### src/rtl/uart_rx.sv
// -----------------------------------------------------------------------------
// uart_rx -- oversampling UART receiver
//
// Recovers frames of: start bit (0), DATA_WIDTH data bits LSB-first, an
// optional parity bit, and one stop bit (1). The line is oversampled at
// PRESCALE clocks per bit; each bit is decided by a 2-of-3 majority vote of
// samples taken around the bit centre.
//
// Parity convention: expected parity bit = XOR of PAR_TYP and the data bits,
// so PAR_TYP=0 selects even parity and PAR_TYP=1 selects odd parity.
//
// Ports:
//   CLK        in   clock, all logic on the rising edge
//   RST        in   synchronous active-high reset
//   RX_IN      in   serial line, asynchronous to CLK, idles high
//   PAR_EN     in   1 = frame carries a parity bit
//   PAR_TYP    in   0 = even parity, 1 = odd parity
//   P_DATA     out  last received word (updated on every completed frame)
//   DATA_VALID out  one-cycle strobe, good frame on P_DATA
//   PAR_ERR    out  one-cycle strobe, parity mismatch
//   STP_ERR    out  one-cycle strobe, stop bit sampled 0
//   Busy       out  high while a frame is being received (START..STOP)
//
// Parameters:
//   DATA_WIDTH  data bits per frame (>= 1)
//   PRESCALE    CLK cycles per bit; must be even and >= 6
// -----------------------------------------------------------------------------
module uart_rx #(
  parameter int DATA_WIDTH = 8,
  parameter int PRESCALE   = 8
) (
  input  logic                  CLK,
  input  logic                  RST,
  input  logic                  RX_IN,
  input  logic                  PAR_EN,
  input  logic                  PAR_TYP,
  output logic [DATA_WIDTH-1:0] P_DATA,
  output logic                  DATA_VALID,
  output logic                  PAR_ERR,
  output logic                  STP_ERR,
  output logic                  Busy
);

  // ---------------------------------------------------------------------------
  // Widths and edge-count landmarks
  // ---------------------------------------------------------------------------
  localparam int ECW = $clog2(PRESCALE);
  localparam int BCW = (DATA_WIDTH > 1) ? $clog2(DATA_WIDTH) : 1;

  // Three samples straddle the bit centre; the third one is not stored, it is
  // voted directly from the synchronised line in the resolve cycle.
  localparam logic [ECW-1:0] EDGE_S0   = ECW'(PRESCALE / 2 - 1);
  localparam logic [ECW-1:0] EDGE_S1   = ECW'(PRESCALE / 2);
  localparam logic [ECW-1:0] EDGE_RES  = ECW'(PRESCALE / 2 + 1);
  localparam logic [ECW-1:0] EDGE_LAST = ECW'(PRESCALE - 1);
  localparam logic [ECW-1:0] EDGE_ONE  = ECW'(1);
  localparam logic [BCW-1:0] BIT_LAST  = BCW'(DATA_WIDTH - 1);

  // ---------------------------------------------------------------------------
  // FSM encoding
  // ---------------------------------------------------------------------------
  localparam logic [2:0] IDLE   = 3'd0;
  localparam logic [2:0] START  = 3'd1;
  localparam logic [2:0] DATA   = 3'd2;
  localparam logic [2:0] PARITY = 3'd3;
  localparam logic [2:0] STOP   = 3'd4;

  logic [2:0]            state_q, state_d;
  logic [ECW-1:0]        edge_cnt_q, edge_cnt_d;
  logic [BCW-1:0]        bit_cnt_q, bit_cnt_d;
  logic [DATA_WIDTH-1:0] shift_q, shift_d;
  logic                  par_bad_q, par_bad_d;

  logic [1:0]            sync_q;
  logic                  rx_s;
  logic [1:0]            samp_q;
  logic                  maj;
  logic                  resolve;
  logic                  frame_done;
  logic [DATA_WIDTH-1:0] shift_in;

  logic [DATA_WIDTH-1:0] p_data_q;
  logic                  data_valid_q;
  logic                  par_err_q;
  logic                  stp_err_q;

  // ---------------------------------------------------------------------------
  // Two-flop synchronizer. Resets to the idle (high) line level so that a
  // reset never looks like a start bit.
  // ---------------------------------------------------------------------------
  always_ff @(posedge CLK) begin
    if (RST) begin
      sync_q <= 2'b11;
    end else begin
      sync_q <= {sync_q[0], RX_IN};
    end
  end

  assign rx_s = sync_q[1];

  // ---------------------------------------------------------------------------
  // Centre samples. edge_cnt is held at 0 in IDLE and EDGE_S0 >= 2, so these
  // only ever capture inside a frame.
  // ---------------------------------------------------------------------------
  always_ff @(posedge CLK) begin
    if (RST) begin
      samp_q <= 2'b11;
    end else begin
      if (edge_cnt_q == EDGE_S0) begin
        samp_q[0] <= rx_s;
      end
      if (edge_cnt_q == EDGE_S1) begin
        samp_q[1] <= rx_s;
      end
    end
  end

  // 2-of-3 majority; only meaningful in the resolve cycle.
  assign maj     = (samp_q[0] & samp_q[1]) | (samp_q[0] & rx_s) | (samp_q[1] & rx_s);
  assign resolve = (edge_cnt_q == EDGE_RES);

  // Data arrives LSB first and is shifted in from the MSB side, so after
  // DATA_WIDTH shifts the first received bit sits at bit 0.
  if (DATA_WIDTH == 1) begin : g_shift_one
    assign shift_in = maj;
  end else begin : g_shift_many
    assign shift_in = {maj, shift_q[DATA_WIDTH-1:1]};
  end

  // ---------------------------------------------------------------------------
  // Next-state logic
  // ---------------------------------------------------------------------------
  always_comb begin
    state_d    = state_q;
    edge_cnt_d = edge_cnt_q;
    bit_cnt_d  = bit_cnt_q;
    shift_d    = shift_q;
    par_bad_d  = par_bad_q;
    frame_done = 1'b0;

    // Free-running bit timer while inside a frame.
    if (state_q != IDLE) begin
      edge_cnt_d = (edge_cnt_q == EDGE_LAST) ? '0 : edge_cnt_q + 1'b1;
    end

    case (state_q)
      IDLE: begin
        edge_cnt_d = '0;
        bit_cnt_d  = '0;
        if (!rx_s) begin
          // The detect cycle itself is edge 0 of the start bit.
          state_d    = START;
          edge_cnt_d = EDGE_ONE;
          par_bad_d  = 1'b0;
        end
      end

      START: begin
        if (resolve && maj) begin
          // Line was low too briefly to be a real start bit.
          state_d    = IDLE;
          edge_cnt_d = '0;
        end else if (edge_cnt_q == EDGE_LAST) begin
          state_d   = DATA;
          bit_cnt_d = '0;
        end
      end

      DATA: begin
        if (resolve) begin
          shift_d = shift_in;
        end
        if (edge_cnt_q == EDGE_LAST) begin
          if (bit_cnt_q == BIT_LAST) begin
            state_d = PAR_EN ? PARITY : STOP;
          end else begin
            bit_cnt_d = bit_cnt_q + 1'b1;
          end
        end
      end

      PARITY: begin
        if (resolve) begin
          par_bad_d = (maj != (^{PAR_TYP, shift_q}));
        end
        if (edge_cnt_q == EDGE_LAST) begin
          state_d = STOP;
        end
      end

      STOP: begin
        // Leave at the bit centre rather than the bit end so a start bit that
        // immediately follows the stop bit is still caught on its first edge.
        if (resolve) begin
          state_d    = IDLE;
          edge_cnt_d = '0;
          frame_done = 1'b1;
        end
      end

      default: begin
        state_d    = IDLE;
        edge_cnt_d = '0;
        bit_cnt_d  = '0;
      end
    endcase
  end

  // ---------------------------------------------------------------------------
  // State registers
  // ---------------------------------------------------------------------------
  always_ff @(posedge CLK) begin
    if (RST) begin
      state_q    <= IDLE;
      edge_cnt_q <= '0;
      bit_cnt_q  <= '0;
      shift_q    <= '0;
      par_bad_q  <= 1'b0;
    end else begin
      state_q    <= state_d;
      edge_cnt_q <= edge_cnt_d;
      bit_cnt_q  <= bit_cnt_d;
      shift_q    <= shift_d;
      par_bad_q  <= par_bad_d;
    end
  end

  // ---------------------------------------------------------------------------
  // Output strobes: registered in the STOP resolve cycle, so they appear on
  // the first IDLE cycle and last exactly one clock. P_DATA is written on
  // errored frames too, so a controller can inspect what was received.
  // ---------------------------------------------------------------------------
  always_ff @(posedge CLK) begin
    if (RST) begin
      p_data_q     <= '0;
      data_valid_q <= 1'b0;
      par_err_q    <= 1'b0;
      stp_err_q    <= 1'b0;
    end else begin
      data_valid_q <= 1'b0;
      par_err_q    <= 1'b0;
      stp_err_q    <= 1'b0;
      if (frame_done) begin
        p_data_q     <= shift_q;
        stp_err_q    <= ~maj;
        par_err_q    <= PAR_EN & par_bad_q;
        data_valid_q <= maj & ~(PAR_EN & par_bad_q);
      end
    end
  end

  assign P_DATA     = p_data_q;
  assign DATA_VALID = data_valid_q;
  assign PAR_ERR    = par_err_q;
  assign STP_ERR    = stp_err_q;
  assign Busy       = (state_q != IDLE);

endmodule

### config.mk
export PLATFORM = ihp-sg13g2
export DESIGN_NAME = uart_rx
export DESIGN_NICKNAME = d
export VERILOG_FILES = /design/src/rtl/uart_rx.sv
export SDC_FILE = /design/constraint.sdc
export NUM_CORES = 1
export LEC_CHECK = 0
export BUFFER_PORTS_ARGS = -buffer_cell sg13g2_buf_4
export CAP_MARGIN = 5
export CELL_PAD_IN_SITES_DETAIL_PLACEMENT = 0
export CELL_PAD_IN_SITES_GLOBAL_PLACEMENT = 1
export CORE_AREA = 24 24 123 107
export CTS_CLUSTER_DIAMETER = 150
export DETAILED_ROUTE_END_ITERATION = 10
export DIE_AREA = 0 0 147 131
export PLACE_DENSITY_LB_ADDON = 0.1
export SLEW_MARGIN = 20
export SYNTH_ARGS = -nofsm -noshare
export SYNTH_HDL_FRONTEND = slang
export SYNTH_SLANG_ARGS = --single-unit
### constraint.sdc
create_clock -name CLK -period 1.7 [get_ports CLK]
set_input_delay 0.17 -clock CLK [delete_from_list [all_inputs] [get_ports CLK]]
set_output_delay 0.17 -clock CLK [all_outputs]
set_load 0.05 [all_outputs]
==> results of run 1 <==
metal layers:
layer / part of all wire (%) / vias up
Metal3: 48 / 16
Metal2: 51 / 610
Metal4: 1.2 / 0
Metal1: - / 758
Metal5: 0 / -
how the worst max path moves through the flow:
| stage | endpoint | start | slack [ps] |
|---|---|---|---|
| floorplan | state_q[0] | edge_cnt_q[0] | 470 |
| global placement | state_q[0] | edge_cnt_q[0] | 460 |
| detailed placement | state_q[0] | edge_cnt_q[0] | 430 |
| CTS | state_q[0] | edge_cnt_q[0] | 410 |
| global route | state_q[0] | edge_cnt_q[0] | 300 |
| finish | state_q[0] | edge_cnt_q[0] | 400 |
cells by family after synthesis:
group / after synthesis / synth area share (%)
compound gates: 37 / 11.6
other cells: 1 / 0.236
simple gates: 91 / 25.9
buf+inv: 15 / 3.49
mux: 3 / 1.77
xor+xnor: 9 / 4.26
flops: 33 / 52.7
stage by stage:
stage / power [mW] / instances / setup slack, ps / util [%] / area [um2]
after floorplan: 1.31 / 221 / 471 / - / 3300
after global placement: 1.38 / 238 / 459 / 45.0 / 3530
after detailed placement: 1.38 / 238 / 429 / 45.0 / 3530
after CTS: 1.79 / 254 / 414 / 47.1 / 3700
after global routing: 1.86 / 254 / 298 / 47.1 / 3700
final: 1.78 / 254 / 402 / 47.1 / 3700
state kept, by name (all words and copies together) (netlist names):
| register | cells |
|---|---|
| P_DATA | 8 |
| shift_q | 8 |
| bit_cnt_q | 3 |
| edge_cnt_q | 3 |
| state_q | 3 |
| samp_q | 2 |
| sync_q | 2 |
| DATA_VALID | 1 |
| PAR_ERR | 1 |
| STP_ERR | 1 |
| par_bad_q | 1 |
report_power, final:
part / switching, mW / total (mW) / internal (mW)
combinational: 0.167 / 0.269 / 0.102
sequential: 0.0254 / 1.11 / 1.08
clock: 0.197 / 0.404 / 0.206
total: 0.389 / 1.78 / 1.39
cell type report:
cell class                 count  area, um2  share of cell area (%)
inverter                       7       38.1                    1.03
tie                           33        240                    6.47
clock inverter                 7       38.1                    1.03
clock buffer                   9        131                    3.53
sequential                    33       1620                    43.7
timing repair buffer          25        298                    8.04
multi-input combinational    140       1340                    36.2
worst max-delay path, stage by stage, from the launching register on:
cell,delay (ps)
sg13g2_dfrbpq_1,250
sg13g2_nand3b_1,150
sg13g2_or4_1,220
sg13g2_a221oi_1,280
sg13g2_mux2_1,220
sg13g2_nor2_1,50
cells in the mapped netlist:
master	count
sg13g2_a21o_1	3
sg13g2_a21oi_1	25
sg13g2_a221oi_1	2
sg13g2_and2_1	1
sg13g2_and3_1	2
sg13g2_and4_1	1
sg13g2_buf_1	5
sg13g2_buf_2	2
sg13g2_buf_4	1
sg13g2_dfrbpq_1	33
sg13g2_inv_1	7
sg13g2_mux2_1	3
sg13g2_nand2_1	39
sg13g2_nand2b_1	1
sg13g2_nand3_1	4
sg13g2_nand3b_1	2
sg13g2_nand4_1	1
sg13g2_nor2_1	10
sg13g2_nor2_2	1
sg13g2_nor2b_1	7
sg13g2_nor3_1	10
sg13g2_nor3_2	1
sg13g2_nor4_1	1
sg13g2_o21ai_1	7
sg13g2_or2_1	3
sg13g2_or2_2	2
sg13g2_or3_1	2
sg13g2_or3_2	1
sg13g2_or4_1	2
sg13g2_tiehi	1
sg13g2_xnor2_1	7
sg13g2_xor2_1	2
==> results.tsv, run 1 <==
metric	value	unit
Period Utilization, post-route	76.3	%
relative area change from synthesis to final layout	20.5	%
clock net sink count	33	
endpoint with the worst hold slack	state_q[0]	
CTS H-Tree Depth	3	
Routed Metal3 length	2.54	mm
max-capacitance violation count	0	
Die Y-Extent	131	um
clock root buffer	sg13g2_buf_4	
Initial Utilization	39.1	%
maximum fanout encountered on the critical timing path	8	
global routing Metal3 resource utilization	7.34	%
most common library cell in the layout ignoring fill and taps	sg13g2_nand2_1	
number of antenna violations at the first check in global routing	0	
Max rail drop VDD	2.98	mV
global-route wire length before repair	8.77	mm
routability congestion estimate from global placement	0.494	
overall die area	19300	um2
post-CTS setup buffer count	0	
total vias in the final route	1384	
shortest clock period the worst path allows after layout	1300	ps
share of the synthesized area in the top cell type	52.7	%
setup repair after global routing missed its margin	no	
I/O Pins	17	
number of max-fanout violations in the final report	0	
share of layout cells above drive strength 1	11.8	%
crit start category	flop	
reg-to-reg critical path endpoint	state_q[0]	
Port Buffer Count	16	
Via-to-Cell Ratio	5.45	
number of hold-slack violations in the final timing report	0	
synthesized area per cell	16.2	um2
number of detailed-route iterations in the first pass	4	
number of setup violations in the final report	0	
number of inserted filler cells in the final layout	477	
length of routed wiring on Metal2	2.69	mm
number of global-route vias before repair	1438	
sequential-to-total area share from yosys stat	52.7	%
Yosys warning total	1	
Detailed Place HPWL	4.09	mm
number of tap instances	0	
minimum setup slack among reg-to-reg paths	400	ps
commonest non-fill, non-tap cells in the layout	sg13g2_nand2_1 (39), sg13g2_dfrbpq_1 (33), sg13g2_tiehi (33)	
clock-pin slew reported for the worst setup and hold paths after clock tree synthesis	40	ps
Max Buffers Root-to-Sink	2	
# diodes	0	
worst hold path class	primary input to flop	
cells taking the most area after synthesis	sg13g2_dfrbpq_1 (53%), sg13g2_nand2_1 (9.2%), sg13g2_a21oi_1 (7.4%)	
GR Overflow Total	0	
data arrival time of the critical path	1400	ps
CTS resizes	0	
worst slew pin tran	285	ps
Total Wirelength	5.30	mm
Skew-Pair Late Insertion Delay	230	ps
Antenna Violating Nets Remaining	0	
count of standard-cell rows	21	
Starting DRT DRC Count	78	
horizontal extent of the die	147	um
Hold WS	98.8	ps
area of the mapped netlist	3070	um2
Yosys reg bits	33	
headroom to the max-slew limit	88.6	%
# nets final	254	
CTS buffer count	9	
result of the run	finished clean	
clock tree from TritonCTS	built	
distinct cell type count after synthesis	32	
beginning of the worst hold path	RST	
maximum number of pins on one net before global-route repair	9	
number of instances in the synthesized netlist	189	
worst reg2reg path startpoint	edge_cnt_q[0]	
Static Leak	272	nW
Metal4 routed wirelength	63	um
routing usage on Metal4	0	%
library cell occupying the most area in the post-synthesis netlist	sg13g2_dfrbpq_1	
area of the placeable core	7850	um2
WHS Path Cells	2	
maximum clock frequency	0.771	GHz
Metal2 global-route usage	9.39	%
worst clock skew	7.66	ps
aggregate negative setup slack	0	ps
critical path class	flop to flop	
pins over their slew limit	0	
global-route usage over all layers	4.13	%
depth of the most critical reg-to-reg path	5	
gr busiest metal	Metal2	
CP Capture Type	flop	
remaining design rule violation count	0	
Critical Path RT	1800	ps
hold-fix buffers at CTS	0	
Avg WL per Cell	20.8	um
Power per Cell Area	481	nW/um2
Note: power is estimated with default switching activity, not from simulation.
==> run 2, diff against run 1 <==
ABC_AREA = 1   (was unset)
clock period = 1.3 ns   (was 1.7 ns; I/O delays follow)
==> run 2 against run 1 <==
  * Die area is the same
  * Sequential power up 32%
  * Largest power group unchanged
  * Count of clock-buffer cells in the layout unchanged
  * Cell count is 7.1% higher
==> results.tsv, run 2 <==
metric	value	unit
minimum setup slack among reg-to-reg paths	160	ps
library cell occupying the most area in the post-synthesis netlist	sg13g2_dfrbpq_1	
Via-to-Cell Ratio	5.10	
distinct cell type count after synthesis	23	
placed instance area	3550	um2
total non-filler cell area in the finished layout	3720	um2
number of instances in the synthesized netlist	203	
WHS Path Cells	2	
number of inserted filler cells in the final layout	488	
pins over their slew limit	0	
global-route usage over all layers	3.87	%
commonest non-fill, non-tap cells in the layout	sg13g2_dfrbpq_1 (33), sg13g2_tiehi (33), sg13g2_inv_1 (32)	
area of the mapped netlist	3050	um2
Critical Path RT	1410	ps
data arrival time of the critical path	1250	ps
number of detailed-route iterations in the first pass	4	
global-route wire length before repair	8.27	mm
crit start category	flop	
cell family with the largest share of critical-path delay	simple AND/OR/NAND/NOR gates	
number of max-fanout violations in the final report	0	
cell type of the slowest stage on the worst timing path	sg13g2_dfrbpq_1	
Max Buffers Root-to-Sink	2	
Yosys reg bits	33	
clock net sink count	33	
# nets final	272	
library cell with the highest instance count after synthesis	sg13g2_dfrbpq_1	
Antenna Violating Nets Remaining	0	
clock-pin slew reported for the worst setup and hold paths after clock tree synthesis	40	ps
worst reg2reg path startpoint	edge_cnt_q[1]	
I/O Pins	17	
setup repair after global routing missed its margin	no	
clock tree from TritonCTS	built	
reg-to-reg critical path endpoint	state_q[2]	
Starting DRT DRC Count	27	
maximum clock frequency	0.875	GHz
total power	2.39	mW
result of the run	finished clean	
worst hold path class	primary input to flop	
total vias in the final route	1386	
number of global-route vias before repair	1506	
count of standard-cell rows	21	
number of tap instances	0	
hold-fix buffers at CTS	0	
number of hold-slack violations in the final timing report	0	
Avg WL per Cell	18.4	um
leading post-synthesis cells by instance count	sg13g2_dfrbpq_1 (33), sg13g2_a21oi_1 (27), sg13g2_nand2_1 (27), sg13g2_inv_1 (25), sg13g2_o21ai_1 (23)	
remaining design rule violation count	0	
# diodes	0	
CP Capture Type	flop	
maximum fanout encountered on the critical timing path	5	
critical path class	flop to flop	
worst clock skew	5.86	ps
max-capacitance violation count	0	
share of the synthesized area in the top cell type	53.0	%
number of setup violations in the final report	0	
CTS buffer count	9	
clock root buffer	sg13g2_buf_4	
maximum number of pins on one net before global-route repair	9	
Static Leak	269	nW
synthesized area per cell	15.0	um2
aggregate negative setup slack	0	ps
Routed Metal3 length	2.58	mm
worst slew pin tran	255	ps
number of buffer and inverter instances along the worst setup path	2	
delay of the slowest cell on the worst path	230	ps
sequential-to-total area share from yosys stat	53.0	%
Total Wirelength	5.00	mm
CP dominant cell by count	sg13g2_nor2_1	
GR Overflow Total	0	
depth of the most critical reg-to-reg path	8	
share of layout cells above drive strength 1	12.9	%
Initial Utilization	38.9	%
routability congestion estimate from global placement	0.490	
number of antenna violations at the first check in global routing	0	
horizontal extent of the die	147	um
Period Utilization, post-route	87.9	%
Detailed Place HPWL	3.82	mm
Power per Cell Area	643	nW/um2
CTS H-Tree Depth	3	
headroom to the max-slew limit	89.8	%
relative area change from synthesis to final layout	22.0	%
Die Y-Extent	131	um
shortest clock period the worst path allows after layout	1140	ps
Metal4 routed wirelength	61	um
critical path cell sequence	inv_4 > nand3_1 > inv_2 > nor2_2 > a221oi_1 > and2_1 > nor2_1 > nor2_1	
Yosys warning total	1	
Post-Route Utilization	47.4	%
beginning of the worst hold path	RX_IN	
most used flip-flop cell after synthesis	sg13g2_dfrbpq_1	
overall die area	19300	um2
area of the placeable core	7850	um2
Port Buffer Count	16	
endpoint with the worst hold slack	sync_q[0]	
Skew-Pair Late Insertion Delay	230	ps
length of routed wiring on Metal2	2.35	mm
Max rail drop VDD	6.15	mV
cells taking the most area after synthesis	sg13g2_dfrbpq_1 (53%), sg13g2_a21oi_1 (8.0%), sg13g2_o21ai_1 (6.8%)	
[run 2: kinds of logic after synthesis]
group | count (synthesis) | synth area share (%)
buf+inv | 32 | 6.36
compound gates | 52 | 15.8
xor+xnor | 8 | 3.80
other cells | 1 | 0.238
flops | 33 | 53.0
simple gates | 77 | 20.9
[run 2: worst register-to-register path, delay by kind of cell (launching register included)]
| kind | cells | stage delay, ps |
|---|---|---|
| DFF | 1 | 230 |
| and+or+nand+nor | 5 | 490 |
| AOI/OAI and AO/OA | 1 | 180 |
| buffers and inverters | 2 | 120 |
[run 2: how the worst max path moves through the flow]
stage / startpoint / endpoint / slack, ps / cells past startpoint
after floorplan: state_q[0] / state_q[0] / 120 / 7
after CTS: state_q[2] / shift_q[3] / 90 / 8
after global routing: state_q[2] / shift_q[3] / 50 / 8
after global placement: state_q[2] / shift_q[3] / 80 / 8
after detailed placement: state_q[2] / shift_q[3] / 110 / 8
final: edge_cnt_q[1] / state_q[2] / 160 / 8
[run 2: per-layer routing]
metal	vias up	track usage, %	share of wire [%]
Metal5	-	0	0
Metal4	0	0	1.2
Metal3	11	7.52	52
Metal2	584	7.93	47
Metal1	791	-	-
[run 2: layout make-up]
cell class              count  area [um2]  share of cell area, %
clock buffers               9         131                   3.51
tie cells                  33         240                   6.43
multi-input cells         137        1240                   33.2
clock inverters             7        38.1                   1.02
inverters                  27         154                   4.14
flip-flops and latches     33        1620                   43.4
repair buffers             26         307                   8.24
[run 2: what timing repair did]
item / 4_1_cts / 5_1_grt
setup endpoints to repair: 0 / 6
setup buffers: 0 / 0
resized for setup: 0 / 2
[run 2: through the flow]
step / std cells / hold WS [ps] / setup slack (ps)
floorplan: 235 / 227 / 125
global placement: 256 / 258 / 76.6
detailed placement: 256 / 258 / 114
CTS: 272 / 44.5 / 89.4
global route: 272 / 29.3 / 47.1
finish: 272 / 60.4 / 157
[run 2: power by group]
group	switching, mW	internal (mW)	total, mW
Combinational	0.251	0.144	0.396
Clock	0.259	0.269	0.529
Sequential	0.0368	1.43	1.47
==> run 3, diff against run 2 <==
SKIP_LAST_GASP = 1   (was unset)
clock period = 1.4 ns   (was 1.3 ns; I/O delays follow)
==> run 3 against run 2 <==
  * Worst setup slack better by 5.9 ps
  * Clock skew up 0.56 ps
  * Cell count down 0.74%
  * Critical path type unchanged
  * Routed wire length down 2.6%
  * Fmax down 7.6%
  * Count of clock-buffer cells in the layout unchanged
  * Die area unchanged
  * Critical path depth unchanged
  * Register-to-register slack about the same
  * Via count down 2.2%
  * Global-route usage about the same
  * Combinational power down 7.3%
==> results.tsv, run 3 (synthesized netlist as in run 2, its figures left out) <==
metric	value	unit
result of the run	finished clean	
number of buffer and inverter instances along the worst setup path	3	
Total Wirelength	4.87	mm
count of standard-cell rows	21	
placed instance area	3530	um2
switching share of power	23.0	%
Static Leak	273	nW
Via-to-Cell Ratio	5.02	
global-route wire length before repair	8.02	mm
max-capacitance violation count	0	
maximum clock frequency	0.808	GHz
number of hold-slack violations in the final timing report	0	
worst hold path class	primary input to flop	
# nets final	270	
Antenna Violating Nets Remaining	0	
critical path class	flop to flop	
CP dominant cell by count	sg13g2_inv_1	
pins over their slew limit	0	
Period Utilization, post-route	88.4	%
hold-fix buffers at CTS	0	
length of routed wiring on Metal2	2.27	mm
total vias in the final route	1356	
Die Y-Extent	131	um
internal portion of total power	1.71	mW
cell family with the largest share of critical-path delay	simple AND/OR/NAND/NOR gates	
Starting DRT DRC Count	48	
headroom to the max-slew limit	89.4	%
area of the placeable core	7850	um2
Post-Route Utilization	47.2	%
number of antenna violations at the first check in global routing	0	
highest metal layer used by the detailed router	Metal4	
critical path cell sequence	inv_1 > nand2_2 > nor2_2 > inv_1 > nor2_1 > buf_1 > o21ai_1 > a21oi_1	
CTS resizes	0	
Skew-Pair Late Insertion Delay	230	ps
clock tree from TritonCTS	built	
commonest non-fill, non-tap cells in the layout	sg13g2_dfrbpq_1 (33), sg13g2_tiehi (33), sg13g2_inv_1 (32)	
worst slew pin tran	266	ps
number of setup violations in the final report	0	
routability congestion estimate from global placement	0.491	
combinational group share of total power	16.5	%
multi-input gate area in the final layout	1230	um2
data arrival time of the critical path	1340	ps
remaining design rule violation count	0	
Clock power frac	22.1	%
number of max-fanout violations in the final report	0	
Critical Path RT	1500	ps
total non-filler cell area in the finished layout	3700	um2
overall die area	19300	um2
shortest clock period the worst path allows after layout	1240	ps
clock-pin slew reported for the worst setup and hold paths after clock tree synthesis	40	ps
CTS buffer count	9	
I/O Pins	17	
number of tap instances	0	
Max rail drop VDD	5.52	mV
cell type of the slowest stage on the worst timing path	sg13g2_dfrbpq_1	
Detailed Place HPWL	3.76	mm
Max Buffers Root-to-Sink	2	
Routed Metal3 length	2.58	mm
clock net sink count	33	
aggregate negative setup slack	0	ps
# diodes	0	
Power per Cell Area	600	nW/um2
delay of the slowest cell on the worst path	220	ps
Reg power frac	61.4	%
CP Capture Type	flop	
number of global-route vias before repair	1461	
number of inserted filler cells in the final layout	479	
clock root buffer	sg13g2_buf_4	
setup repair after global routing missed its margin	no	
Initial Utilization	38.9	%
maximum number of pins on one net before global-route repair	9	
crit start category	flop	
relative area change from synthesis to final layout	21.3	%
number of detailed-route iterations in the first pass	4	
Port Buffer Count	16	
maximum fanout encountered on the critical timing path	8	
Psw	0.511	mW
horizontal extent of the die	147	um
post-CTS setup buffer count	0	
Avg WL per Cell	18.0	um
Metal4 routed wirelength	20	um
total area of sequential cells	1620	um2
share of layout cells above drive strength 1	12.2	%
CTS H-Tree Depth	3	
worst clock skew	6.42	ps
GR Overflow Total	0	
global-route usage over all layers	3.82	%
## run 3: changes by cell type in the layout (fill, tap and decap cells not counted), sizes merged
cell	before	now
buf	35	33
## run 3: per-layer routing
layer	vias to the layer above	GRT usage, %
Metal5	-	0
Metal2	561	7.46
Metal4	0	0
Metal3	6	7.72
Metal1	789	-
## run 3: power groups by stage
stage | sequential (mW) | clock [mW] | combinational (mW)
final | 1.36 | 0.491 | 0.367
after global placement | 1.38 | 0 | 0.365
after floorplan | 1.37 | 0 | 0.280
after global routing | 1.37 | 0.551 | 0.409
after detailed placement | 1.38 | 0 | 0.357
after CTS | 1.36 | 0.509 | 0.360
## run 3: worst register-to-register path: cells and delay by family, from the launching register on
kind / cells / stage delay (ps)
DFF: 1 / 220
buffers and inverters: 3 / 340
and+or+nand+nor: 3 / 400
AOI/OAI and AO/OA: 2 / 150
## run 3: metrics by stage
stage | std cells | power (mW) | setup slack [ps] | hold WS (ps)
after CTS | 270 | 2.23 | 183 | 63.6
after global routing | 270 | 2.33 | 19.1 | 55.1
after global placement | 254 | 1.75 | 167 | 257
final | 270 | 2.22 | 163 | 73.4
after detailed placement | 254 | 1.74 | 197 | 257
after floorplan | 235 | 1.65 | 225 | 237
## run 3: final cells by class
type                            instances  share of cell area (%)
Clock inverter                          7                    1.03
Tie cell                               33                    6.47
Multi-Input combinational cell        137                    33.3
Inverter                               27                    4.16
Timing Repair Buffer                   24                    7.84
Sequential cell                        33                    43.7
Clock buffer                            9                    3.53
## run 3: final timing paths
kind | startpoint | end | slack [ps] | depth (start not counted)
setup / recovery | state_q[2] | shift_q[3] | 160 | 8
hold reg to reg | sync_q[0] | sync_q[1] | 260 | 1
setup reg to reg | state_q[2] | shift_q[3] | 160 | 8
hold / removal | RX_IN | sync_q[0] | 70 | 2
